<file path="src/rtl/io_ram_sync.sv">
// Clocked MC14500B data RAM: word memory with mapped output latches,
// input pins and a post-reset clear. Option: IO_RAM_SYNC_INPUT_EN.
module io_ram_sync #(
    parameter int WORD     = 1,
    parameter int SIZE_LOG = 8,
    parameter int OUTPUT   = 8,
    parameter int INPUT    = 8
) (
    input  logic                                clk,
    input  logic                                rst_n,
    input  logic                                write,
    input  logic                                read,
    input  logic [SIZE_LOG-1:0]                 address,
    input  logic [WORD-1:0]                     data_in,
    output logic [WORD-1:0]                     data_out,
    output logic                                data_valid,
    output logic                                busy,
    input  logic [(INPUT > 0 ? INPUT : 1)-1:0]  input_pins,
    output logic [(OUTPUT > 0 ? OUTPUT : 1)-1:0] output_pins
);

    localparam int SIZE = 2 ** SIZE_LOG;
    localparam int IN_W = (INPUT > 0) ? INPUT : 1;
    localparam logic [SIZE_LOG:0] IN_LO = (SIZE_LOG + 1)'(OUTPUT);
    localparam logic [SIZE_LOG:0] IN_HI = (SIZE_LOG + 1)'(OUTPUT + INPUT);

    typedef enum logic {
        S_CLEAR,
        S_READY
    } state_t;

    state_t               r_state;
    state_t               w_next;
    logic [SIZE_LOG-1:0]  r_clr_addr;
    logic [WORD-1:0]      r_mem [SIZE];
    logic [IN_W-1:0]      w_pins;

    logic                 w_clear;
    logic                 w_ready;
    logic                 w_clr_last;
    logic                 w_in_win;
    logic                 w_mem_we;
    logic                 w_pin;
    logic [SIZE_LOG:0]    w_addr_x;
    logic [SIZE_LOG-1:0]  w_mem_addr;
    logic [SIZE_LOG-1:0]  w_pin_idx;
    logic [WORD-1:0]      w_mem_wd;
    logic [WORD-1:0]      w_rd_word;

    assign w_clear    = (r_state == S_CLEAR);
    assign w_ready    = (r_state == S_READY);
    assign w_clr_last = (r_clr_addr == SIZE_LOG'(SIZE - 1));

    // FSM: state register
    always_ff @(posedge clk) begin
        if (!rst_n) begin
            r_state    <= S_CLEAR;
            r_clr_addr <= '0;
        end else begin
            r_state <= w_next;
            if (w_clear) r_clr_addr <= r_clr_addr + SIZE_LOG'(1);
        end
    end

    // FSM: next state
    always_comb begin
        w_next = r_state;
        unique case (r_state)
            S_CLEAR: if (w_clr_last) w_next = S_READY;
            S_READY: w_next = S_READY;
        endcase
    end

    // FSM: outputs
    always_comb begin
        busy = w_clear;
    end

`ifdef IO_RAM_SYNC_INPUT_EN
    logic [IN_W-1:0] r_sync1;
    logic [IN_W-1:0] r_sync2;

    always_ff @(posedge clk) begin
        if (!rst_n) begin
            r_sync1 <= '0;
            r_sync2 <= '0;
        end else begin
            r_sync1 <= input_pins;
            r_sync2 <= r_sync1;
        end
    end

    assign w_pins = r_sync2;
`else
    assign w_pins = input_pins;
`endif

    assign w_addr_x  = {1'b0, address};
    assign w_in_win  = (w_addr_x >= IN_LO) && (w_addr_x < IN_HI);
    assign w_pin_idx = address - SIZE_LOG'(OUTPUT);

    always_comb begin
        w_pin = 1'b0;
        for (int i = 0; i < IN_W; i++) begin
            if (w_pin_idx == SIZE_LOG'(i)) w_pin = w_pins[i];
        end
    end

    // Writes into the input window are dropped; the clear owns the port.
    assign w_mem_we   = rst_n && (w_clear || (w_ready && write && !w_in_win));
    assign w_mem_addr = w_clear ? r_clr_addr : address;
    assign w_mem_wd   = w_clear ? '0 : data_in;

    always_ff @(posedge clk) begin
        if (w_mem_we) r_mem[w_mem_addr] <= w_mem_wd;
    end

    always_comb begin
        if (w_in_win)   w_rd_word = WORD'(w_pin);
        else if (write) w_rd_word = data_in;
        else            w_rd_word = r_mem[address];
    end

    always_ff @(posedge clk) begin
        if (!rst_n) begin
            data_out   <= '0;
            data_valid <= 1'b0;
        end else if (w_ready && read) begin
            data_out   <= w_rd_word;
            data_valid <= 1'b1;
        end else begin
            data_valid <= 1'b0;
        end
    end

    generate
        if (OUTPUT > 0) begin : g_out
            logic [OUTPUT-1:0] r_out;

            always_ff @(posedge clk) begin
                if (!rst_n) begin
                    r_out <= '0;
                end else begin
                    for (int i = 0; i < OUTPUT; i++) begin
                        if (w_clear && r_clr_addr == SIZE_LOG'(i))
                            r_out[i] <= 1'b0;
                        else if (w_ready && write && address == SIZE_LOG'(i))
                            r_out[i] <= data_in[0];
                    end
                end
            end

            assign output_pins = r_out;
        end else begin : g_no_out
            assign output_pins = 1'b0;
        end
    endgenerate

endmodule

</file>
<file path="config.mk">
export PLATFORM = ihp-sg13g2
export DESIGN_NAME = io_ram_sync
export DESIGN_NICKNAME = d
export VERILOG_FILES = /design/src/rtl/io_ram_sync.sv
export SDC_FILE = /design/constraint.sdc
export NUM_CORES = 1
export LEC_CHECK = 0
export BUFFER_PORTS_ARGS = -buffer_cell sg13g2_buf_4
export CAP_MARGIN = 20
export CORE_MARGIN = 25
export CORE_UTILIZATION = 30
export DETAILED_ROUTE_END_ITERATION = 8
export HOLD_SLACK_MARGIN = 0.15
export MAX_ROUTING_LAYER = Metal4
export PLACE_DENSITY = 0.51
export SYNTH_ARGS = -nofsm -noshare
export SYNTH_HDL_FRONTEND = slang
export SYNTH_SLANG_ARGS = --single-unit
</file>
<file path="constraint.sdc">
create_clock -name clk -period 1.8 [get_ports clk]
set_input_delay 0.36 -clock clk [delete_from_list [all_inputs] [get_ports clk]]
set_output_delay 0.36 -clock clk [all_outputs]
set_load 0.02 [all_outputs]
</file>
==> impl_metrics.csv, run 1 <==
group,metric,value,unit
outcome,status,"finished clean",
synth,synth_largest_area_cell,"dfrbpq_1",
drt,routed_via_density,5.823,
drt,vias,10090,
drt,first_pass_iters,4,
drt,ant_nets,0,
grt,grt_pass1_vias,10980,
sta,min_period,1.644,ns
sta,relSlewSlack,0.8311,
power_and_ir_drop,sequentialPowerShare,0.555,
layout,diodes,0,
clocking,clk_pin_slew_worst_paths,0.03,ns
clocking,cts_resized,0,
die,fp.dieW,349.4,µm
grt,antenna_found_initial,0,
power_and_ir_drop,power.switching,2.329,mW
worst_setup_path,arrival,1.79,ns
sta,worst_pin_slew,0.4234,ns
die,fp.dieH,349.4,µm
clocking,cts_hold_buf,0,
min_path,min_path_type,"register to register",
sta,drv_fanout,0,
drt,dr.first_iter.drc_count,318,
drt,metal3_length,28.52,mm
synth,synth_most_common_cell,"mux2_1",
power_and_ir_drop,p_int,12.60,mW
worst_setup_path,critical_path_class,"register to register",
min_path,whs_path_depth,2,
drt,wl_metal2,29.53,mm
placed_design,portBuffers,31,
sta,report.final.slew_viol_count,0,
synth,syn_area_per_cell,21.16,µm²
sta,rsz0062_at_grt,"no",
die,tap_cells,0,
job,drv_cap,0,
die,dieArea,122100,µm²
layout,fin_area,32560,µm²
sta,setup_viol,0,
sta,setup_tns,0,ns
clocking,cts_setup_buffers,0,
layout,syn_to_final_growth,21.08,%
drt,wl_metal4,543,µm
clocking,clkLatencyLatePin,0.27,ns
synth,synth_ff_type,"dfrbpq_1",
drt,drt-total-wl,58.59,mm
synth,ys_top_cells_by_area,"dfrbpq_1 50%, mux2_1 19%, mux4_1 7.5%",
sta,setup_ws,0.1556,ns
clocking,root_buffer,"buf_16",
grt,grt_first_pass_wirelength,86.16,mm
drt,wl_per_cell,33.81,µm
clocking,cts.path.max_buffers,3,
power_and_ir_drop,p_leak,3660,nW
die,fp-row-count,78,
placed_design,hpwl,45.44,mm
drt,drc,0,
layout,nets,1750,
die,initial_core_util,0.3055,
worst_setup_path,crit_path_start_kind,"register",
synth,synth-seq-cells,275,
sta,clock_skew,0.004304,ns
clocking,cts_tree,"done",
synth,ys_warn_count,1,
sta,max_freq,608.1,MHz
worst_setup_path,rr_worst_depth,8,
worst_setup_path,cp_max_fo,8,
synth,synthCells,1271,
power_and_ir_drop,p_sw_frac,0.1560,
synth,synth.top_cell.area_share,0.5010,
sta,finalCritPeriodShare,0.9135,
power_and_ir_drop,p_comb_frac,0.041,
die,ios,32,
synth,ys_seq_area_frac,0.5010,
synth,ys_types,35,
sta,hold_viol_final,0,
placed_design,placed_cell_area,30290,µm²
grt,grt_overflow,0,
synth,syn_area,26890,µm²
grt,gr-usage-all-layers,0.08617,
placed_design,dp_slack,-0.06857,ns
layout,final_core_util,0.3699,
worst_setup_path,crit_path_end_kind,"register",
power_and_ir_drop,p_per_area,458.5,nW/µm²
clocking,htree_levels,3,
synth,synth_commonest_cells,"282 x mux2_1, 275 x dfrbpq_1, 183 x nand2_1, 83 x nor2_1, 53 x mux4_1",
power_and_ir_drop,peakVddDrop,11.92,mV
clocking,clock-sinks,275,
worst_setup_path,critPathRequiredTime,1.95,ns
clocking,numCtsBuffers,44,
power_and_ir_drop,power_frac_clock,0.404,
placed_design,gp_congestion,0.6053,
layout,layout-drive-gt1-share,0.1500,
grt,grt_max_degree,9,
die,coreArea,88030,µm²
-- per-layer routing --
metal	vias up	track usage	share of wire
Metal1	5335	-	-
Metal2	4680	0.1405	0.50
Metal4	0	0.0005882	0.0093
Metal3	77	0.1111	0.49
Metal5	-	-	0
-- cell type report --
class                      instances  area [µm²]
multi-input combinational        859       11780
inverter                          21       116.1
timing repair buffer             253        2930
clock buffer                      50        2268
sequential                       275       13470
tie                              275        1996
fill                            5450       55470
-- cells in the final DEF, fill, tap and decap left out, types with 5 or more instances in the layout --
cell type | Yosys | final
mux2_1 | 282 | 282
dfrbpq_1 | 275 | 275
tiehi | 1 | 275
nand2_1 | 183 | 183
buf_1 | 36 | 121
nor2_1 | 83 | 83
mux4_1 | 53 | 53
buf_16 | 1 | 53
buf_4 | 26 | 49
buf_2 | 27 | 47
nand2_2 | 42 | 42
buf_8 | 25 | 33
nor2_2 | 29 | 29
nor3_1 | 23 | 23
inv_1 | 20 | 20
a21oi_1 | 20 | 20
a22oi_1 | 18 | 18
or2_1 | 17 | 17
o21ai_1 | 16 | 16
a221oi_1 | 16 | 16
and2_1 | 14 | 14
nand2b_1 | 13 | 13
nor2b_1 | 11 | 11
nor4_1 | 8 | 8
nand3_1 | 7 | 7
and3_1 | 6 | 6
xnor2_1 | 5 | 5
-- path summary, 6_finish.rpt --
kind | from | end | slack, ns
max | r_state$_SDFF_PN0_ | r_mem[144]$_DFFE_PP_ | 0.16
min | r_mem[11]$_DFFE_PP_ | r_mem[11]$_DFFE_PP_ | 0.27
max reg2reg | r_state$_SDFF_PN0_ | r_mem[144]$_DFFE_PP_ | 0.16
min reg2reg | r_mem[11]$_DFFE_PP_ | r_mem[11]$_DFFE_PP_ | 0.27
-- through the flow --
stage                     std cells  hold slack [ns]  total power, mW
after floorplan                1545           0.2453            8.737
after global placement         1683           0.2565            8.956
after detailed placement       1683           0.2577            8.955
after CTS                      1733           0.2202            14.98
after global routing           1733           0.2217            15.25
final                          1733           0.2674            14.93
-- critical path: stages (launching register included) --
cell and delay, ns:
dfrbpq_1 0.24, buf_2 0.14, buf_2 0.13, nor2_1 0.07, a22oi_1 0.35, nor2_2 0.24, buf_4 0.15, nand2_1 0.05
mux2_1 0.16
-- sequential cells by signal (all words and copies together), names as in the netlist --
signal,cells
data_valid,1
r_state,1
r_mem,256
output_pins,8
data_out,1
r_clr_addr,8
-- power by group through the flow --
stage / combinational (mW) / clock (mW) / sequential [mW]
2_1_floorplan: 0.390 / 0 / 8.35
3_3_place_gp: 0.604 / 0 / 8.35
3_5_place_dp: 0.603 / 0 / 8.35
4_1_cts: 0.604 / 6.09 / 8.28
5_1_grt: 0.656 / 6.31 / 8.28
6_report: 0.609 / 6.04 / 8.29
-- kinds of logic after synthesis --
group	count (synthesis)	synth area share
AND/OR/NAND/NOR	441	0.1378
multiplexers	335	0.2654
flip-flops	275	0.5010
buffers and inverters	136	0.06079
AO/OA/AOI/OAI	77	0.03162
XOR/XNOR	6	0.003239
other	1	0.0002699
No activity file was read; power rests on OpenSTA's default activity.
==> run 2, diff against run 1 <==
==> constraint.sdc (replaced) <==
create_clock -name clk -period 1.6 [get_ports clk]
set_input_delay 0.32 -clock clk [delete_from_list [all_inputs] [get_ports clk]]
set_output_delay 0.32 -clock clk [all_outputs]
set_load 0.02 [all_outputs]
==> run 2 against run 1 <==
Against the previous run: sequential share of layout area decreased by 1.2 points; die area unchanged; flip-flop and latch count unchanged; first-iteration DRC count increased by 37%; routed wire length increased by 0.39%; via count increased by 1.2%; register-to-register slack got worse by 0.08 ns; clock-buffer cell count unchanged; combinational power increased by 23%; non-clock buffer count increased by 48; critical path depth increased by 2; utilization increased by 1.1 points; highest routed layer unchanged.
==> impl_metrics.csv, run 2 (synthesis gave the netlist of run 1 again) <==
group,metric,value,unit
drt,drc,0,
layout,regMostFlops,"r_mem",
placed_design,dp_slack,-0.2521,ns
worst_setup_path,cp_max_fo,7,
grt,antenna_found_initial,0,
clocking,cts_tree,"done",
sta,hold_viol_final,0,
power_and_ir_drop,power.switching,2.643,mW
sta,finalCritPeriodShare,0.9587,
drt,dr.first_iter.drc_count,437,
layout,diodes,0,
sta,clock_skew,0.006360,ns
layout,layout-drive-gt1-share,0.1656,
clocking,clk_pin_slew_worst_paths,0.03,ns
placed_design,portBuffers,31,
sta,drv_fanout,0,
sta,report.final.slew_viol_count,0,
power_and_ir_drop,p_leak,3637,nW
worst_setup_path,arrival,1.67,ns
layout,syn_to_final_growth,24.72,%
clocking,cts.path.max_buffers,3,
placed_design,hpwl,45.46,mm
drt,wl_per_cell,33.03,µm
die,fp-row-count,78,
clocking,clock-sinks,275,
layout,final_core_util,0.3810,
clocking,htree_levels,3,
drt,vias,10210,
power_and_ir_drop,p_comb_frac,0.044,
sta,min_period,1.534,ns
clocking,root_buffer,"buf_16",
die,ios,32,
grt,grt_first_pass_wirelength,86.81,mm
placed_design,dp_cells,1723,
sta,rsz0062_at_grt,"yes",
drt,routed_via_density,5.735,
layout,layout_commonest_cell,"mux2_1",
layout,fill_cells,5353,
clocking,clkLatencyLatePin,0.27,ns
sta,max_freq,651.9,MHz
power_and_ir_drop,p_per_area,502.9,nW/µm²
grt,gr-usage-all-layers,0.08661,
sta,relSlewSlack,0.8790,
sta,setup_ws,0.06606,ns
outcome,status,"finished clean",
die,tap_cells,0,
power_and_ir_drop,sequentialPowerShare,0.553,
layout,nets,1798,
clocking,numCtsBuffers,44,
die,coreArea,88030,µm²
power_and_ir_drop,power_frac_clock,0.403,
worst_setup_path,critPathRequiredTime,1.74,ns
die,fp.dieH,349.4,µm
drt,drt-total-wl,58.82,mm
layout,largest_register_ffs,256,
worst_setup_path,critPathSlowestCell,"a221oi_1",
die,fp.dieW,349.4,µm
power_and_ir_drop,peakVddDrop,9.513,mV
min_path,min_path_type,"input pin to register",
worst_setup_path,crit_chain,"buf_4, buf_1, inv_1, buf_8, mux2_1, a22oi_1, a221oi_1, o21ai_1, and3_1, a21oi_1",
die,dieArea,122100,µm²
grt,grt_pass1_vias,11280,
drt,ant_nets,0,
worst_setup_path,crit_path_end_kind,"register",
die,initial_core_util,0.3055,
worst_setup_path,critPathTopFamily,"compound AO/OA/AOI/OAI gates",
sta,setup_viol,0,
layout,layoutNonFillerInstCount,1781,
power_and_ir_drop,p_int,14.22,mW
sta,whs,0.2524,ns
drt,first_pass_iters,5,
job,drv_cap,0,
worst_setup_path,critPathBufInv,4,
sta,worst_pin_slew,0.3034,ns
placed_design,gp_congestion,0.6011,
layout,most-common-layout-cells,"282 x mux2_1, 275 x tiehi, 274 x dfrbpq_1",
worst_setup_path,critical_path_class,"input pin to register",
worst_setup_path,crit_path_start_kind,"input pin",
clocking,cts_hold_buf,0,
grt,grt_overflow,0,
worst_setup_path,critPathMaxStageDelay,0.30,ns
grt,grt_max_degree,9,
power_and_ir_drop,p_sw_frac,0.1567,
## run 2: power by group through the flow
stage	logic (mW)	clock network, mW	registers [mW]
floorplan	0.439	0	9.39
global placement	0.735	0	9.39
detailed placement	0.739	0	9.39
CTS	0.744	6.87	9.32
global route	0.806	7.13	9.32
finish	0.749	6.80	9.32
## run 2: worst min-delay path: cells and delay by family
kind                   cells  cell delay, ns
buffers and inverters      1            0.08
AND/OR/NAND/NOR            1            0.04
AO/OA/AOI/OAI              1            0.04
## run 2: repair_timing
item | in CTS | in global routing
pin swaps | 3 | 2
hold endpoints to repair | 0 | 0
setup buffers | 4 | 4
resized for setup | 0 | 4
endpoints found under the setup margin | 50 | 170
## run 2: worst paths after layout
path                            cells after the start                    end  slack [ns]                 from
worst max-delay path                               10  data_out$_SDFFE_PN0P_        0.07           address[2]
worst min-delay path                                3  data_out$_SDFFE_PN0P_        0.25                rst_n
worst max register to register                     10   r_mem[182]$_DFFE_PP_        0.08   r_state$_SDFF_PN0_
worst min register to register                      2    r_mem[13]$_DFFE_PP_        0.26  r_mem[13]$_DFFE_PP_
## run 2: final cells by class
cell class	instances	area [µm²]	share of cell area
tie	275	1996	0.05950
inverter	21	116.1	0.003462
clock buffer	50	2268	0.06762
sequential	275	13470	0.4017
timing repair buffer	301	3901	0.1163
multi-input combinational	859	11790	0.3514
## run 2: stage by stage
stage | cell area, µm² | setup TNS [ns] | power [mW]
floorplan | 28880 | 0 | 9.829
global placement | 31160 | -11.43 | 10.13
detailed placement | 31160 | -11.97 | 10.13
CTS | 33480 | 0 | 16.94
global route | 33540 | -0.005924 | 17.26
finish | 33540 | 0 | 16.87
## run 2: per-layer routing
layer   routed length, µm  GRT usage  vias to the layer above
Metal1                  -          -                     5421
Metal5                  0          -                        -
Metal2              29270     0.1403                     4734
Metal4                616          0                        0
Metal3              28930     0.1129                       59
==> run 3, diff against run 2 <==
--- a/config.mk
+++ b/config.mk
@@ -7,12 +7,15 @@
 export LEC_CHECK = 0
 export BUFFER_PORTS_ARGS = -buffer_cell sg13g2_buf_4
 export CAP_MARGIN = 20
+export CELL_PAD_IN_SITES_DETAIL_PLACEMENT = 1
+export CELL_PAD_IN_SITES_GLOBAL_PLACEMENT = 1
 export CORE_MARGIN = 25
 export CORE_UTILIZATION = 30
 export DETAILED_ROUTE_END_ITERATION = 8
-export HOLD_SLACK_MARGIN = 0.15
+export HOLD_SLACK_MARGIN = 0.02
 export MAX_ROUTING_LAYER = Metal4
-export PLACE_DENSITY = 0.51
+export PLACE_DENSITY = 0.57
+export SETUP_SLACK_MARGIN = 0.3
 export SYNTH_ARGS = -nofsm -noshare
 export SYNTH_HDL_FRONTEND = slang
 export SYNTH_SLANG_ARGS = --single-unit
==> run 3 against run 2 <==
Against the previous run: critical path depth increased by 2; hold slack gained 0.0029 ns; register-to-register slack better by 0.07 ns; design area is 12% higher; sequential power about the same; clock power up 0.6%; clock skew rose by 0.0050 ns; utilization is 4.4 points higher; worst setup slack better by 0.059 ns; via count up 2.3%; largest cell class unchanged; routed wire length rose by 10%.
==> impl_metrics.csv, run 3 (synthesis gave the netlist of run 1 again) <==
group,metric,value,unit
outcome,status,"finished clean",
sta,report.final.slew_viol_count,0,
clocking,numCtsBuffers,44,
worst_setup_path,critPathTopFamily,"buffers and inverters",
die,dieArea,122100,µm²
placed_design,hpwl,48.48,mm
worst_setup_path,critPathMaxStageDelay,0.24,ns
clocking,cts_tree,"done",
power_and_ir_drop,p_total,17.12,mW
layout,layout_commonest_cell,"mux2_1",
clocking,htree_levels,3,
layout,most-common-layout-cells,"280 x mux2_1, 275 x tiehi, 273 x dfrbpq_1",
clocking,root_buffer,"buf_16",
die,fp-row-count,78,
grt,antenna_found_initial,0,
layout,diodes,0,
grt,grt_pass1_vias,11760,
worst_setup_path,critPathSlowestCell,"o21ai_1",
die,tap_cells,0,
min_path,min_path_type,"input pin to register",
power_and_ir_drop,sequentialPowerShare,0.544,
sta,hold_viol_final,0,
power_and_ir_drop,p_leak,3333,nW
power_and_ir_drop,power.switching,2.753,mW
power_and_ir_drop,p_comb_frac,0.056,
power_and_ir_drop,peakVddDrop,10.19,mV
layout,largest_register_ffs,256,
drt,ant_nets,0,
clocking,clkLatencyLatePin,0.28,ns
die,fp.dieW,349.4,µm
placed_design,gp_congestion,0.5927,
worst_setup_path,path_common_cell,"buf_8",
grt,grt_max_degree,9,
grt,grt_first_pass_wirelength,94.10,mm
layout,fin_area,37430,µm²
sta,rsz0062_at_grt,"yes",
sta,max_freq,678.2,MHz
die,initial_core_util,0.3055,
placed_design,placed_cell_area,31520,µm²
power_and_ir_drop,p_int,14.36,mW
die,fp.dieH,349.4,µm
placed_design,dp_cells,1721,
power_and_ir_drop,p_sw_frac,0.1608,
worst_setup_path,critPathRequiredTime,1.75,ns
drt,vias,10450,
drt,drc,0,
worst_setup_path,crit_path_start_kind,"input pin",
sta,finalCritPeriodShare,0.9216,
sta,min_period,1.475,ns
die,ios,32,
power_and_ir_drop,p_per_area,457.3,nW/µm²
drt,routed_via_density,5.625,
layout,nets,1875,
sta,setup_viol,0,
drt,dr.first_iter.drc_count,444,
layout,regMostFlops,"r_mem",
sta,clock_skew,0.01135,ns
clocking,clock-sinks,275,
die,coreArea,88030,µm²
drt,first_pass_iters,4,
layout,layoutNonFillerInstCount,1858,
sta,relSlewSlack,0.8807,
grt,gr-usage-all-layers,0.09441,
drt,wl_per_cell,34.90,µm
layout,syn_to_final_growth,39.20,%
sta,whs,0.2553,ns
clocking,clk_pin_slew_worst_paths,0.03,ns
sta,setup_tns,0,ns
sta,drv_fanout,0,
worst_setup_path,cp_max_fo,8,
worst_setup_path,crit_chain,"buf_4, buf_8, nor2b_2, a21oi_2, o21ai_1, nand2b_2, buf_1, nor2_2, buf_8, buf_16, nand2_2, mux2_1",
grt,grt_overflow,0,
placed_design,portBuffers,31,
layout,layout-drive-gt1-share,0.3520,
drt,drt-total-wl,64.84,mm
worst_setup_path,critPathBufInv,5,
worst_setup_path,critical_path_class,"input pin to register",
clocking,cts.path.max_buffers,3,
job,drv_cap,0,
worst_setup_path,crit_path_end_kind,"register",
sta,worst_pin_slew,0.2991,ns
power_and_ir_drop,power_frac_clock,0.400,
worst_setup_path,arrival,1.62,ns
run 3: cell types whose count changed in the layout (fill, tap and decap cells not counted), sizes merged:
| cell | before | now |
|---|---|---|
| buf | 351 | 428 |
run 3: repair_timing:
action | in CTS | in global routing
endpoints found under the setup margin | 263 | 265
resized for setup | 145 | 270
setup buffers | 32 | 55
hold buffers | 0 | 0
pin swaps | 49 | 102
gates cloned | 0 | 0
run 3: path summary, 6_finish.rpt:
| path | slack, ns | depth (start not counted) | endpoint | start |
|---|---|---|---|---|
| worst max-delay path | 0.13 | 12 | r_mem[172]$_DFFE_PP_ | address[3] |
| worst min-delay path | 0.26 | 3 | data_out$_SDFFE_PN0P_ | rst_n |
| worst max register to register | 0.15 | 11 | r_mem[172]$_DFFE_PP_ | r_state$_SDFF_PN0_ |
| worst min register to register | 0.27 | 2 | r_mem[10]$_DFFE_PP_ | r_mem[10]$_DFFE_PP_ |
run 3: final cells by class:
type / instances / area (µm²)
tie: 275 / 1996
fill: 5622 / 50590
inverter: 21 / 121.6
clock buffer: 50 / 2268
timing repair buffer: 378 / 6739
multi-input combinational: 859 / 12840
sequential: 275 / 13480
run 3: power by group through the flow:
stage / sequential [mW] / combinational, mW / clock, mW
6_report: 9.32 / 0.954 / 6.84
5_1_grt: 9.32 / 1.02 / 7.16
4_1_cts: 9.32 / 0.849 / 6.90
3_5_place_dp: 9.39 / 0.770 / 0
3_3_place_gp: 9.39 / 0.768 / 0
2_1_floorplan: 9.39 / 0.494 / 0
run 3: tightest hold or removal path, cell delays in order:
cell and delay (ns):
buf_4 0.08, nand3_1 0.06, a21oi_2 0.03
run 3: layer usage:
layer / wire length (µm) / share of wire / track usage / vias up
Metal4: 657 / 0.010 / 0.001280 / 0
Metal2: 34080 / 0.53 / 0.1579 / 4779
Metal3: 30100 / 0.46 / 0.1180 / 72
Metal5: 0 / 0 / - / -
Metal1: - / - / - / 5601
run 3: stage by stage:
step           setup WS [ns]    util
6_report              0.1255  0.4253
3_5_place_dp         -0.2721  0.3580
4_1_cts               0.2092  0.3988
2_1_floorplan         0.2554       -
5_1_grt              0.05920  0.4253
3_3_place_gp         -0.3115  0.3580
